`config.mk`:
```
export PLATFORM = asap7
export DESIGN_NAME = result_drain_ctrl
export DESIGN_NICKNAME = d
export VERILOG_FILES = /design/src/rtl/result_drain_ctrl.sv
export SDC_FILE = /design/constraint.sdc
export NUM_CORES = 1
export LEC_CHECK = 0
export CAP_MARGIN = 15
export CORE_ASPECT_RATIO = 1.5
export CORE_MARGIN = 1
export CORE_UTILIZATION = 60
export CORNER = WC
export CTS_BUF_LIST = BUFx16f_ASAP7_75t_R
export DETAILED_ROUTE_END_ITERATION = 7
export DONT_BUFFER_PORTS = 1
export HOLD_SLACK_MARGIN = 3.0
export PLACE_DENSITY = 0.78
export SLEW_MARGIN = 20
export SYNTH_ARGS = -nofsm -noshare
export SYNTH_HDL_FRONTEND = slang
export SYNTH_SLANG_ARGS = --single-unit
```
`constraint.sdc`:
```
# times in ps, capacitances in fF
create_clock -name clk -period 1530 [get_ports clk]
set_input_delay 229.5 -clock clk [delete_from_list [all_inputs] [get_ports clk]]
set_output_delay 229.5 -clock clk [all_outputs]
set_load 5 [all_outputs]
```
`src/rtl/result_drain_ctrl.sv`:
```
// Result SRAM drain controller: reads a programmed range of result words and
// streams them out one partial sum per valid/ready beat, lane 0 first.
module result_drain_ctrl #(
    parameter int ADDRESSSIZE    = 10,
    parameter int PARTIAL_SUM_BW = 20,
    parameter int MATRIX_SIZE    = 8,
    parameter int COUNT_BW       = 10
) (
    input  logic                                  clk,
    input  logic                                  rstn,
    input  logic                                  start,
    input  logic [ADDRESSSIZE-1:0]                base_addr,
    input  logic [COUNT_BW-1:0]                   num_words,
    output logic                                  busy,
    output logic                                  done,
    output logic                                  sram_read_enable,
    output logic [ADDRESSSIZE-1:0]                sram_address,
    input  logic [PARTIAL_SUM_BW*MATRIX_SIZE-1:0] sram_data_out,
    output logic [PARTIAL_SUM_BW-1:0]             out_data,
    output logic                                  out_valid,
    input  logic                                  out_ready,
    output logic                                  out_last,
    output logic [COUNT_BW-1:0]                   out_word_idx,
    output logic [$clog2(MATRIX_SIZE)-1:0]        out_elem_idx
);

    localparam int ELEM_BW = $clog2(MATRIX_SIZE);
    localparam int WORD_BW = PARTIAL_SUM_BW * MATRIX_SIZE;
    localparam logic [ELEM_BW-1:0] LAST_LANE = ELEM_BW'(MATRIX_SIZE - 1);

    typedef enum logic [2:0] {
        S_IDLE,
        S_REQ,
        S_CAPT,
        S_SEND,
        S_DONE
    } state_t;

    state_t                 r_state;
    logic [ADDRESSSIZE-1:0] r_base;
    logic [COUNT_BW-1:0]    r_num;
    logic [COUNT_BW-1:0]    r_word_idx;
    logic [ELEM_BW-1:0]     r_elem_idx;
    logic [WORD_BW-1:0]     r_word;
    logic                   r_busy;
    logic                   r_done;
    logic                   r_rd_en;
    logic [ADDRESSSIZE-1:0] r_rd_addr;
    logic                   r_out_valid;

    logic [COUNT_BW-1:0]    w_next_word_idx;
    logic [ADDRESSSIZE-1:0] w_next_addr;
    logic                   w_lane_last;
    logic                   w_word_last;
    logic                   w_beat;

    // Word index never exceeds num_words-1, so the +1 below cannot overflow.
    assign w_next_word_idx = r_word_idx + COUNT_BW'(1);
    assign w_next_addr     = r_base + ADDRESSSIZE'(w_next_word_idx);
    assign w_lane_last     = (r_elem_idx == LAST_LANE);
    assign w_word_last     = (w_next_word_idx == r_num);
    assign w_beat          = r_out_valid && out_ready;

    always_ff @(posedge clk) begin
        if (!rstn) begin
            r_state     <= S_IDLE;
            r_base      <= '0;
            r_num       <= '0;
            r_word_idx  <= '0;
            r_elem_idx  <= '0;
            // NOTE: the word register is cleared too so out_data reads 0 after reset;
            // the SRAM itself is never touched by this reset.
            r_word      <= '0;
            r_busy      <= 1'b0;
            r_done      <= 1'b0;
            r_rd_en     <= 1'b0;
            r_rd_addr   <= '0;
            r_out_valid <= 1'b0;
        end else begin
            unique case (r_state)
                S_IDLE: begin
                    if (start) begin
                        r_base     <= base_addr;
                        r_num      <= num_words;
                        r_word_idx <= '0;
                        r_elem_idx <= '0;
                        r_busy     <= 1'b1;
                        if (num_words != '0) begin
                            r_state   <= S_REQ;
                            r_rd_en   <= 1'b1;
                            r_rd_addr <= base_addr;
                        end else begin
                            r_state <= S_DONE;
                            r_done  <= 1'b1;
                        end
                    end
                end
                S_REQ: begin
                    r_rd_en   <= 1'b0;
                    r_rd_addr <= '0;
                    r_state   <= S_CAPT;
                end
                S_CAPT: begin
                    r_word      <= sram_data_out;
                    r_elem_idx  <= '0;
                    r_out_valid <= 1'b1;
                    r_state     <= S_SEND;
                end
                S_SEND: begin
                    if (w_beat) begin
                        if (!w_lane_last) begin
                            r_elem_idx <= r_elem_idx + ELEM_BW'(1);
                        end else if (!w_word_last) begin
                            r_word_idx  <= w_next_word_idx;
                            r_out_valid <= 1'b0;
                            r_rd_en     <= 1'b1;
                            r_rd_addr   <= w_next_addr;
                            r_state     <= S_REQ;
                        end else begin
                            r_out_valid <= 1'b0;
                            r_done      <= 1'b1;
                            r_state     <= S_DONE;
                        end
                    end
                end
                S_DONE: begin
                    r_done  <= 1'b0;
                    r_busy  <= 1'b0;
                    r_state <= S_IDLE;
                end
                default: r_state <= S_IDLE;
            endcase
        end
    end

    assign busy             = r_busy;
    assign done             = r_done;
    assign sram_read_enable = r_rd_en;
    assign sram_address     = r_rd_addr;
    assign out_valid        = r_out_valid;
    assign out_data         = r_word[int'(r_elem_idx) * PARTIAL_SUM_BW +: PARTIAL_SUM_BW];
    assign out_last         = r_out_valid && w_lane_last && w_word_last;
    assign out_word_idx     = r_word_idx;
    assign out_elem_idx     = r_elem_idx;

endmodule

```
* After elaboration in Yosys (flattened, before gate mapping)
Cells that the tools add are included.
** Word-level totals
- Output and inout port bits :: 48
- Register bits after elaboration :: 210
** Operators by class
- Add/subtract/negate cells :: 3
- Muxes and demuxes :: 38
- Eq/ne operators :: 14
- Multiply operators :: 1
- Reductions and logical operators :: 19
- Shift-type cells :: 1
** Operators by type and width (number)
- 160-bit by 9-bit indexed part select with 20-bit output :: 1
- 10-bit two-way mux :: 9
- 10-bit one-hot mux with 3 select lines :: 1
- 3-bit two-way mux :: 8
- 10-bit one-hot mux with 2 select lines :: 1
- 2-bit inequality test (second input constant) :: 8
- 1-bit two-way mux :: 13
- 3-bit one-hot mux with 4 select lines :: 1
- 6-bit AND reduction :: 2
- 10-bit by 1-bit adder with 10-bit output (second input constant) :: 1
- 10-bit adder :: 1
- 10-bit equality test :: 1
- 10-bit nonzero test :: 1
- 3-bit one-hot mux with 3 select lines :: 1
- 3-bit nonzero test :: 3
- 3-bit by 2-bit equality test with 1-bit output (second input constant) :: 2
- 3-bit equality test (second input constant) :: 2
- 3-bit by 3-bit multiplier with 6-bit output (second input constant) :: 1
- 1-bit one-hot mux with 3 select lines :: 2
- 3-bit AND reduction :: 2
- 2-bit nonzero test :: 3
- 5-bit AND reduction :: 1
- 1-bit one-hot mux with 2 select lines :: 2
- 2-bit AND reduction :: 2
- 5 further kinds :: 7

* Depth between registers and ports, before layout
Gate-level depths: netlist (run 1).
- Depth in word-level cells :: 6
- Mapped depth :: 13
- Mapped depth without buffers :: 12

* Least setup slack after synthesis (run 1)
Ideal clock, no wire load.
- Kind :: register -> output
- Start point :: register r_word_idx[2] (netlist: out_word_idx[2])
- End point :: output port out_last
- Cell stages (with the launch flop) :: 8
- Path buffers :: 1
- Slack :: 825.0 ps
- Data arrival time :: 475.5 ps
- Required time :: 1300.5 ps
- Path through :: DFFHQNx1 OR5x1 BUFx6f XNOR2x1 XOR2x2 OR4x1 AOI211x1 AND3x1
** On the way
- Cells in the longest elaborated chain, start to end :: 3
** RTL lines
- start: declaration :: line 42 : logic [COUNT_BW-1:0] r_word_idx;
- start signal: assignment :: line 114 : r_word_idx <= w_next_word_idx;
- 10-bit by 1-bit adder with 10-bit output :: line 58 : assign w_next_word_idx = r_word_idx + COUNT_BW'(1);
- 10-bit equality test :: line 61 : assign w_word_last = (w_next_word_idx == r_num);
- 1-bit logical AND :: line 142 : assign out_last = r_out_valid && w_lane_last && w_word_last;
- end: declaration :: line 22 : output logic out_last,
Every way passes these cells.

* Final worst setup path (run 1)
- Start point :: register r_word_idx[0] (netlist: out_word_idx[0])
- End point :: output port out_last
The elaborated chain is that of the path after synthesis.

==> results of run 1 <==
## state kept, by name, indices dropped and copies added, names as in the netlist, 3 cells and up
signal	flops
r_state	3
r_num	10
sram_address	10
out_word_idx	10
r_base	10
r_word	160
out_elem_idx	3
## kinds of logic (layout without fill, tap and decap cells)
kind of cell | Yosys count | in the layout | share of synthesized area (%)
simple gates | 359 | 359 | 18.8
compound gates | 383 | 383 | 25.7
flops | 210 | 210 | 36.0
fa+ha+maj | 10 | 10 | 0.900
xor+xnor | 28 | 28 | 2.65
buf+inv | 401 | 137 | 16.0
## power breakdown
group	switching, mW	total (mW)	leakage [nW]	internal (mW)
logic	0.0528	0.107	1380	0.0530
clock network	0.0462	0.0944	103	0.0480
registers	0.0164	0.180	563	0.163
## through the flow
step | util [%] | worst slack (ps) | cells
CTS | 56.1 | 643 | 1277
detailed placement | 54.3 | 749 | 1255
global placement | 54.3 | 751 | 1255
floorplan | - | 825 | 1391
finish | 56.2 | 642 | 1279
global route | 56.2 | 622 | 1279
## Yosys cell counts, drive strengths merged
cell / count / share of area, %
AND2: 9 / 0.53
AND3: 15 / 0.77
AND4: 1 / 0.060
AO21: 35 / 1.8
AO221: 10 / 0.86
AO31: 1 / 0.14
AOI21: 7 / 0.48
AOI211: 3 / 0.31
BUF: 298 / 13
DFFHQN: 210 / 36
FA: 3 / 0.36
INV: 103 / 2.6
MAJ: 7 / 0.54
NAND2: 244 / 13
NAND3: 2 / 0.27
NOR2: 15 / 0.77
OA21: 45 / 2.7
OA211: 257 / 18
OA222: 1 / 0.10
OAI21: 24 / 1.6
OR2: 26 / 1.3
OR3: 38 / 2.0
OR4: 5 / 0.30
OR5: 4 / 0.28
XNOR2: 17 / 1.6
XOR2: 11 / 1.0
## worst paths after layout
| check | slack [ps] | end | cells past startpoint |
|---|---|---|---|
| max | 642 | out_last | 6 |
| min reg2reg | 91 | sram_read_enable | 1 |
| min | 91 | sram_read_enable | 1 |
| max reg2reg | 774 | sram_address[9] | 9 |
## final cells by class
cell class	count	share of cell area, %
multi-input cells	780	51.6
flip-flops and latches	210	38.7
inverters	103	2.86
well taps	152	2.80
clock buffers	13	2.63
repair buffers	12	0.792
clock inverters	9	0.580
## metal layers
layer	track usage (%)	wire, um
M6	0	1
M3	25.7	1850
M4	5.32	462
M7	0	0
M5	6.50	312
M2	21.6	1080
## placed cells by master, fill, tap and decap left out, types with 2 or more instances in the layout
master and count:
MAJx2_ASAP7_75t_R 7, OR3x1_ASAP7_75t_R 38, DFFHQNx3_ASAP7_75t_R 2, AND3x1_ASAP7_75t_R 15, AOI211x1_ASAP7_75t_R 3, OR4x1_ASAP7_75t_R 5
DFFHQNx1_ASAP7_75t_R 208, XOR2x2_ASAP7_75t_R 11, NOR2x1_ASAP7_75t_R 15, BUFx6f_ASAP7_75t_R 2, AO21x1_ASAP7_75t_R 35, INVx3_ASAP7_75t_R 5
AND2x2_ASAP7_75t_R 7, BUFx5_ASAP7_75t_R 2, OR2x2_ASAP7_75t_R 26, OR5x1_ASAP7_75t_R 3, XNOR2x2_ASAP7_75t_R 16, INVx2_ASAP7_75t_R 2
OA211x2_ASAP7_75t_R 257, INVx1_ASAP7_75t_R 103, FAx1_ASAP7_75t_R 3, AND2x4_ASAP7_75t_R 2, BUFx2_ASAP7_75t_R 6, BUFx16f_ASAP7_75t_R 13
NAND2x1_ASAP7_75t_R 244, AOI21x1_ASAP7_75t_R 7, OA21x2_ASAP7_75t_R 45, OAI21x1_ASAP7_75t_R 24, AO221x1_ASAP7_75t_R 10
==> Implementation_results.wiki, run 1 <==
{| class="wikitable"
! Metric !! Value
|-
| Result of the run || completed
|-
| Endpoint type of the worst setup path || output pin
|-
| Critical Path RT || 1301 ps
|-
| Max Fclk || 1130 MHz
|-
| Via/cell ratio || ~8.0
|-
| Transition time of the tightest slew-check pin || ~250 ps
|-
| Post-synthesis cell count || 1391
|-
| Hold buffer count at cts || 0
|-
| Final routed wire length divided by cell count || ~2.9 um
|-
| Signed area change from the synthesized netlist to the final layout || -6.92%
|-
| Post-DP HPWL || 2740 um
|-
| Portion of the clock cycle consumed by the worst path in the final layout || between 50% and 60%
|-
| Peak per-stage delay on the critical path || about 130 ps
|-
| Final setup violation count || 0
|-
| Largest fanout of any net on the critical path || 10
|-
| Critical-path cell list || OR5x1, XNOR2x1, XOR2x2, OR4x1, AOI211x1, AND3x1
|-
| Shortest clock period the worst path allows after layout || 888 ps
|-
| Clock latency on the worst-skew pair || 93 ps
|-
| TNS Setup || 0 ps
|-
| Static leakage power || between 2000 and 2500 nW
|-
| DRC violation total after the first TritonRoute iteration || 340
|-
| Total global routing track utilization || between 10% and 20%
|-
| Syn Area/Cell || roughly 0.12 um^2
|-
| Number of clock buffers inserted by TritonCTS || 13
|-
| Post-CTS repair timing setup buffer count || 0
|-
| Placement-stage cell area || 153 um^2
|-
| Maximum clock path buffer count || 3
|-
| Power density cells || between 2000 and 2500 nW/um^2
|-
| Count of synthesis-stage warnings from yosys || 1
|-
| Vertical die dimension || approximately 23 um
|-
| Final weighted congestion in routability-driven placement || 0.596
|-
| Initial core utilization || around three fifths
|-
| Via total after detailed routing || between 10000 and 15000
|-
| Vias in the first global route || roughly 9500
|-
| Count of buffers from port buffering || 0
|-
| Cells resized by post-CTS repair || 0
|-
| Clock root buffer || BUFx16f_ASAP7_75t_R
|-
| Cell Area, Synth || between 150 and 200 um^2
|-
| Setup repair after global routing missed its margin || false
|-
| Share of post-route cells with drive strength above 1 || 36.5%
|-
| Max-slew violation count || 0
|-
| Launching point of the worst reg2reg path || out_word_idx[0]
|-
| Number of library cell types mapped by synthesis || 33
|-
| DRC errors left || 0
|-
| Combined area of the multi-input logic cells || 81.7 um^2
|-
| Top Family by Delay on Critical Path || simple AND/OR/NAND/NOR gates
|-
| Post-route ant nets || 0
|-
| Category of the critical setup timing path || reg2out
|-
| Max IR drop VDD || about 0.8 mV
|-
| TritonCTS clock tree || built
|-
| Synth Net Count || 1578
|-
| Nets || approximately 1300
|-
| Arrival time worst endpoint || approximately 660 ps
|-
| CP Launch Point || out_word_idx[0]
|-
| Total inserted antenna cells || 0
|-
| Wire length of the first global-routing pass || approximately 5300 um
|-
| Worst rel slew slack || a little over a fifth
|-
| Sequential share of the synthesized area || 36.0%
|-
| Clock-pin slew on the worst setup and hold paths || 23 ps
|-
| Worst-case clock skew || between 8 and 9 ps
|-
| Final total power || 0.382 mW
|-
| Number of iterations in the first detailed-routing pass || 5
|-
| Hold path startpoint || sram_read_enable
|-
| Horiz. Die Dim || ~16 um
|-
| Yosys reg bits || 210
|-
| Floorplan die area || approximately 360 um^2
|-
| Summed area of non-filler cells in the final layout || about 160 um^2
|-
| Critical path's slowest cell || OR5x1_ASAP7_75t_R
|-
| Fillcell total || between 1000 and 1500
|-
| Top-level I/O count || 232
|-
| Buffers plus inverters on the worst setup path || 0
|-
| Worst hold-check slack || around 91 ps
|-
| Core Area || approximately 280 um^2
|-
| Number of sinks driven by the clock tree || 210
|-
| Nature of the critical path startpoint || register
|-
| Area taken by flip-flops and latches || a little over 60 um^2
|-
| H-Tree Depth || 1
|-
| Final hold vios || 0
|-
| Pin count of the biggest net entering global routing || 203
|-
| Final WL || around 3700 um
|-
| Max capacitance violation total || 0
|-
| Site Rows || 76
|-
| Grt total ovfl || 0
|-
| Hold Crit Class || reg2reg
|}
Note: power is estimated with default switching activity, not from simulation.
==> inputs of run 2 (changes only) <==
--- a/config.mk
+++ b/config.mk
@@ -5,16 +5,17 @@
 export SDC_FILE = /design/constraint.sdc
 export NUM_CORES = 1
 export LEC_CHECK = 0
+export ABC_AREA = 1
 export CAP_MARGIN = 15
 export CORE_ASPECT_RATIO = 1.5
 export CORE_MARGIN = 1
-export CORE_UTILIZATION = 60
+export CORE_UTILIZATION = 58
 export CORNER = WC
 export CTS_BUF_LIST = BUFx16f_ASAP7_75t_R
 export DETAILED_ROUTE_END_ITERATION = 7
 export DONT_BUFFER_PORTS = 1
 export HOLD_SLACK_MARGIN = 3.0
-export PLACE_DENSITY = 0.78
+export PLACE_DENSITY = 0.79
 export SLEW_MARGIN = 20
 export SYNTH_ARGS = -nofsm -noshare
 export SYNTH_HDL_FRONTEND = slang
==> constraint.sdc (replaced) <==
# times in ps, capacitances in fF
create_clock -name clk -period 730 [get_ports clk]
set_input_delay 109.5 -clock clk [delete_from_list [all_inputs] [get_ports clk]]
set_output_delay 109.5 -clock clk [all_outputs]
set_load 5 [all_outputs]
==> Implementation_results.wiki, run 2 <==
{| class="wikitable"
! Metric !! Value
|-
| Result of the run || completed
|-
| Via/cell ratio || roughly 7.8
|-
| Fillcell total || between 1000 and 1500
|-
| DRC errors left || 0
|-
| Sequential share of the synthesized area || a little under two fifths
|-
| Peak per-stage delay on the critical path || 99 ps
|-
| Critical path's slowest cell || DFFHQNx1_ASAP7_75t_R
|-
| Signed area change from the synthesized netlist to the final layout || 2.08%
|-
| Most common cell in the netlist || OA21x2_ASAP7_75t_R
|-
| Xor-xnor portion of the synthesized cell area || ~1.6%
|-
| Top-area cell type share of the netlist area || around 38%
|-
| Final hold vios || 0
|-
| Grt total ovfl || 0
|-
| Pre-CTS setup slack || between 70 and 80 ps
|-
| Count of buffers from port buffering || 0
|-
| Critical Path RT || a little over 600 ps
|-
| Nets || roughly 1400
|-
| Async set or reset register ratio after synthesis || 0%
|-
| Adder-Cell Fraction of Synth Area || less than 1%
|-
| Largest fanout of any net on the critical path || 6
|-
| Total global routing track utilization || between 10% and 20%
|-
| Most common cell after layout, fill and taps aside || OA21x2_ASAP7_75t_R
|-
| Maximum clock path buffer count || 3
|-
| Top-level I/O count || between 200 and 250
|-
| Combinational family with the most area after synthesis || compound AO/OA/AOI/OAI gates
|-
| Top library cells by usage in the layout, fill and taps aside || OA21x2_ASAP7_75t_R, INVx1_ASAP7_75t_R, DFFHQNx1_ASAP7_75t_R
|-
| Pin count of the biggest net entering global routing || about 190
|-
| Arrival time worst endpoint || about 600 ps
|-
| Core Area || approximately 280 um^2
|-
| Synth Net Count || 1516
|-
| Register ranked first by flip-flop count || r_word
|-
| Max capacitance violation total || 0
|-
| DRC violation total after the first TritonRoute iteration || 343
|-
| Clock-pin slew on the worst setup and hold paths || 25 ps
|-
| Category of the critical setup timing path || reg2out
|-
| Worst-case clock skew || about 7.6 ps
|-
| M4 Routed Length || between 400 and 500 um
|-
| Floorplan die area || 353 um^2
|-
| Worst rel slew slack || around a quarter
|-
| Clock latency on the worst-skew pair || just over 90 ps
|-
| H-Tree Depth || 1
|-
| Shortest clock period the worst path allows after layout || 709 ps
|-
| Combined area of the multi-input logic cells || between 80 and 90 um^2
|-
| TritonCTS clock tree || built
|-
| Final total power || ~0.92 mW
|-
| Max reg flops || 160
|-
| Max-slew violation count || 0
|-
| Final routed wire length divided by cell count || between 2 and 3 um
|-
| Initial core utilization || between 50% and 60%
|-
| Setup repair after global routing missed its margin || false
|-
| Final setup slack of the worst path || ~21 ps
|-
| Number of clock buffers inserted by TritonCTS || 13
|-
| Synthesized-area fraction occupied by ao, oa, aoi and oai cells || 38.8%
|-
| Count of synthesis-stage warnings from yosys || 1
|-
| Yosys reg bits || 210
|-
| Post-route ant nets || 0
|-
| Nature of the critical path startpoint || register
|-
| Transition time of the tightest slew-check pin || approximately 240 ps
|-
| Area taken by flip-flops and latches || just over 60 um^2
|-
| Post-DP HPWL || 2570 um
|-
| Number of library cell types mapped by synthesis || 33
|-
| Clock root buffer || BUFx16f_ASAP7_75t_R
|-
| Worst hold-check slack || roughly 25 ps
|-
| Critical-path cell list || NOR2x1, NAND2x2, NOR2x2, NAND3x2, INVx3, NAND2x2, AOI21x1, NOR2x1, AND5x1
|-
| Hold Crit Class || in2reg
|-
| Max IR drop VDD || 2.01 mV
|-
| Share of post-route cells with drive strength above 1 || a little over two fifths
|-
| Max Fclk || approximately 1400 MHz
|-
| Syn Area/Cell || about 0.12 um^2
|-
| List of most frequent post-synthesis cells || OA21x2_ASAP7_75t_R, INVx1_ASAP7_75t_R, DFFHQNx1_ASAP7_75t_R
|-
| Wire length of the first global-routing pass || about 5400 um
|-
| Flip-flop cell with the highest count after synthesis || DFFHQNx1_ASAP7_75t_R
|-
| Portion of the clock cycle consumed by the worst path in the final layout || between 90% and 100%
|-
| TNS Setup || 0 ps
|-
| Site Rows || between 70 and 80
|-
| Main area contributors after synthesis || DFFHQNx1_ASAP7_75t_R, OA21x2_ASAP7_75t_R, INVx1_ASAP7_75t_R
|-
| Number of sinks driven by the clock tree || 210
|-
| Final WL || approximately 3600 um
|-
| Cell taking the most area after synthesis || DFFHQNx1_ASAP7_75t_R
|-
| Vertical die dimension || roughly 23 um
|-
| Cell Area, Synth || ~160 um^2
|-
| Area share of and/or/nand/nor cells after synthesis || under 10%
|-
| Number of iterations in the first detailed-routing pass || 4
|-
| M2 wire length || 1200 um
|-
| Total inserted antenna cells || 0
|-
| Horiz. Die Dim || 15.7 um
|-
| Post-synthesis cell count || 1329
|-
| Final weighted congestion in routability-driven placement || about 0.56
|-
| M3 wirelength from detailed routing || ~1700 um
|-
| Final setup violation count || 0
|-
| Endpoint type of the worst setup path || output pin
|-
| Static leakage power || approximately 2200 nW
|-
| Via total after detailed routing || 11000
|-
| Vias in the first global route || ~10000
|-
| Power density cells || ~5600 nW/um^2
|}
==> run 2: changes by cell type after synthesis, sizes merged, moves of 9 or more <==
cell	change
AO221	+29
AOI21	+34
BUF	-181
INV	+135
NAND2	-168
NAND3	+9
NOR2	+32
OA21	+354
OA211	-232
OA22	+19
OR2	-23
OR3	-36
XNOR2	-11
==> run 2: metal layers <==
| layer | track usage, % | vias to the layer above |
|---|---|---|
| M1 | - | 4202 |
| M2 | 25.2 | 5915 |
| M3 | 23.7 | 707 |
| M4 | 4.21 | 178 |
| M5 | 6.13 | 2 |
| M6 | 0 | 0 |
| M7 | 0 | - |
==> run 2: worst max-delay path: cells and delay by family (launching register included) <==
| kind | cells | cell delay [ps] |
|---|---|---|
| AND/OR/NAND/NOR | 7 | 353 |
| AO/OA/AOI/OAI | 1 | 21 |
| flip-flops | 1 | 99 |
| buffers and inverters | 1 | 31 |
==> run 2: final cells by class <==
| class | instances | share of cell area (%) |
|---|---|---|
| sequential | 210 | 36.9 |
| clock buffer | 14 | 2.70 |
| tap | 150 | 2.63 |
| inverter | 238 | 6.35 |
| timing repair buffer | 19 | 1.33 |
| clock inverter | 8 | 0.518 |
| multi-input combinational | 764 | 49.6 |
==> run 2: per-stage QoR <==
stage / instance area (um^2) / util (%) / instances
2_1_floorplan: 163 / - / 1329
3_3_place_gp: 160 / 58.1 / 1379
3_5_place_dp: 160 / 58.1 / 1379
4_1_cts: 165 / 60.0 / 1401
5_1_grt: 166 / 60.3 / 1403
6_report: 166 / 60.3 / 1403
==> run 2: cells by family after synthesis <==
group                      count (synthesis)
adders and majority gates                  3
DFF                                      210
buffers and inverters                    355
AOI/OAI and AO/OA                        584
and+or+nand+nor                          161
xor gates and xnor gates                  16
==> run 2: repair_timing <==
| item | in CTS | in global routing |
|---|---|---|
| endpoints found under the setup margin | 1 | 0 |
| hold endpoints to repair | 0 | 0 |
| gates resized for setup | 1 | 0 |
| setup buffers | 0 | 0 |
| hold buffers | 0 | 0 |
==> run 2: worst paths after layout <==
kind | from | endpoint | slack (ps) | depth (start not counted)
setup / recovery | out_word_idx[2] | out_last | 21 | 9
hold / removal | sram_data_out[84] | r_word[84] | 25 | 1
setup reg to reg | out_word_idx[2] | sram_address[9] | 86 | 12
hold reg to reg | done | done | 80 | 1
==> run 2: power by group <==
| part | total, mW | internal, mW | switching [mW] |
|---|---|---|---|
| Sequential | 0.393 | 0.370 | 0.0220 |
| Combinational | 0.325 | 0.160 | 0.164 |
| Clock | 0.207 | 0.108 | 0.0984 |
==> inputs of run 3 (changes only) <==
--- a/config.mk
+++ b/config.mk
@@ -11,7 +11,6 @@
 export CORE_MARGIN = 1
 export CORE_UTILIZATION = 58
 export CORNER = WC
-export CTS_BUF_LIST = BUFx16f_ASAP7_75t_R
 export DETAILED_ROUTE_END_ITERATION = 7
 export DONT_BUFFER_PORTS = 1
 export HOLD_SLACK_MARGIN = 3.0
==> Implementation_results.wiki, run 3 (synthesis results as in run 2) <==
{| class="wikitable"
! Metric !! Value
|-
| Max capacitance violation total || 0
|-
| Category of the critical setup timing path || reg2out
|-
| Portion of the clock cycle consumed by the worst path in the final layout || a little over nine tenths
|-
| Site Rows || 75
|-
| Hold path startpoint || rstn
|-
| Clock latency on the worst-skew pair || ~140 ps
|-
| Via total after detailed routing || 13100
|-
| Final WL || approximately 4200 um
|-
| Most common cell after layout, fill and taps aside || OA21x2_ASAP7_75t_R
|-
| Number of clock buffers inserted by TritonCTS || 25
|-
| Final setup violation count || 0
|-
| Top library cells by usage in the layout, fill and taps aside || OA21x2_ASAP7_75t_R, BUFx2_ASAP7_75t_R, INVx1_ASAP7_75t_R
|-
| DRC violation total after the first TritonRoute iteration || between 300 and 400
|-
| Worst rel slew slack || between 20 and 30%
|-
| Vias in the first global route || about 12000
|-
| Result of the run || completed
|-
| Power density cells || 5010 nW/um^2
|-
| Initial core utilization || 59.1%
|-
| Endpoint type of the worst setup path || output pin
|-
| H-Tree Depth || 1
|-
| Shortest clock period the worst path allows after layout || 719 ps
|-
| Signed area change from the synthesized netlist to the final layout || 19.3%
|-
| Max Fclk || around 1400 MHz
|-
| Core Area || 276 um^2
|-
| Launching point of the worst reg2reg path || out_word_idx[3]
|-
| Critical Path RT || roughly 620 ps
|-
| Horiz. Die Dim || roughly 16 um
|-
| TNS Setup || 0 ps
|-
| Worst Hold Endpoint || r_word[150]
|-
| Post-DP HPWL || between 2000 and 3000 um
|-
| Grt total ovfl || 0
|-
| Transition time of the tightest slew-check pin || ~240 ps
|-
| Clock root buffer || BUFx4_ASAP7_75t_R
|-
| Cell count of the worst hold path || 2
|-
| Count of buffers from port buffering || 0
|-
| Total inserted antenna cells || 0
|-
| Via/cell ratio || around 7.3
|-
| Share of post-route cells with drive strength above 1 || between 50% and 60%
|-
| Max reg flops || 160
|-
| Post-placement cell count || around 1400
|-
| Clock-pin slew on the worst setup and hold paths || ~23 ps
|-
| Final cell count without fillers || approximately 1800
|-
| Max IR drop VDD || between 2 and 2.5 mV
|-
| TritonCTS clock tree || built
|-
| Static leakage power || 2670 nW
|-
| Pin count of the biggest net entering global routing || 180
|-
| Pre-CTS setup slack || slightly above 70 ps
|-
| Max-slew violation count || 0
|-
| DRC errors left || 0
|-
| Nature of the critical path startpoint || register
|-
| Wire length of the first global-routing pass || slightly below 6000 um
|-
| Register ranked first by flip-flop count || r_word
|-
| Final routed wire length divided by cell count || ~2.3 um
|-
| Maximum clock path buffer count || 3
|-
| FF-to-FF setup slack || 64 ps
|-
| Setup repair after global routing missed its margin || true
|-
| Final hold vios || 0
|-
| Final weighted congestion in routability-driven placement || ~0.56
|-
| Worst-case clock skew || 10.0 ps
|-
| Total global routing track utilization || about an eighth
|-
| Nets || roughly 1800
|-
| Number of iterations in the first detailed-routing pass || 4
|-
| Final total power || 0.972 mW
|-
| Vertical die dimension || ~23 um
|-
| Floorplan die area || 353 um^2
|-
| Top-level I/O count || around 230
|-
| Endpoint of the most critical register-to-register path || sram_address[6]
|-
| FF-to-FF path depth || 14
|-
| Fillcell total || approximately 1200
|-
| Number of sinks driven by the clock tree || 210
|-
| Largest fanout of any net on the critical path || 5
|-
| Hold Crit Class || in2reg
|-
| Arrival time worst endpoint || ~610 ps
|-
| Post-route ant nets || 0
|-
| Final setup slack of the worst path || 11.0 ps
|}
==> run 3: what timing repair did <==
| item | in CTS | in global routing |
|---|---|---|
| setup buffers | 4 | 12 |
| hold buffers | 263 | 87 |
| pin swaps | 0 | 8 |
| gates resized for setup | 7 | 3 |
| setup endpoints to repair | 12 | 2 |
| endpoints found under the hold margin | 184 | 98 |
==> run 3: worst max-delay path by stage <==
| stage | slack (ps) | to | cells past startpoint | start |
|---|---|---|---|---|
| floorplan | 141 | sram_address[9] | 15 | out_word_idx[0] |
| global placement | 85 | sram_address[8] | 12 | out_word_idx[0] |
| detailed placement | 73 | sram_address[8] | 12 | out_word_idx[0] |
| CTS | 3 | out_last | 9 | out_word_idx[1] |
| global route | -11 | out_last | 9 | out_word_idx[1] |
| finish | 11 | out_last | 9 | out_word_idx[3] |
==> run 3: critical path, stage by stage, from the launching register on <==
cell and delay [ps]:
DFFHQNx1_ASAP7_75t_R 104, NOR2x2_ASAP7_75t_R 48, NAND2x2_ASAP7_75t_R 44, NOR2x2_ASAP7_75t_R 37, NAND3x2_ASAP7_75t_R 49, NAND2x2_ASAP7_75t_R 31
NAND2x1_ASAP7_75t_R 28, NAND2x1_ASAP7_75t_R 19, NOR2x1_ASAP7_75t_R 27, AND5x2_ASAP7_75t_R 81
==> run 3: report_power, final <==
part | switching (mW) | total (mW) | leakage (nW) | internal, mW
combinational | 0.184 | 0.380 | 2010 | 0.194
clock | 0.0925 | 0.199 | 97.4 | 0.106
sequential | 0.0228 | 0.393 | 563 | 0.370
total | 0.300 | 0.972 | 2670 | 0.670
==> run 3: area by class of cell <==
class / instances / area (um^2) / area share (%)
repair buffers: 386 / 29.7 / 15.3
clock buffers: 41 / 5.54 / 2.85
flip-flops and latches: 210 / 61.3 / 31.6
well taps: 150 / 4.37 / 2.25
inverters: 238 / 10.6 / 5.47
multi-input cells: 764 / 82.6 / 42.6
==> run 3: layer usage <==
metal  routed length, um  up-vias  GRT usage (%)
M4                   503      186           3.52
M6                     0        0              0
M3                  2150     1017           28.0
M7                     0        -              0
M2                  1320     6924           27.3
M5                   201        0           4.48
M1                     -     4970              -
==> run 3: stage by stage <==
stage	hold WS (ps)	instance area (um^2)	util [%]
floorplan	75.9	163	-
finish	8.99	194	70.5
global route	2.80	194	70.5
detailed placement	81.0	160	58.1
global placement	78.9	160	58.1
CTS	3.00	185	67.3
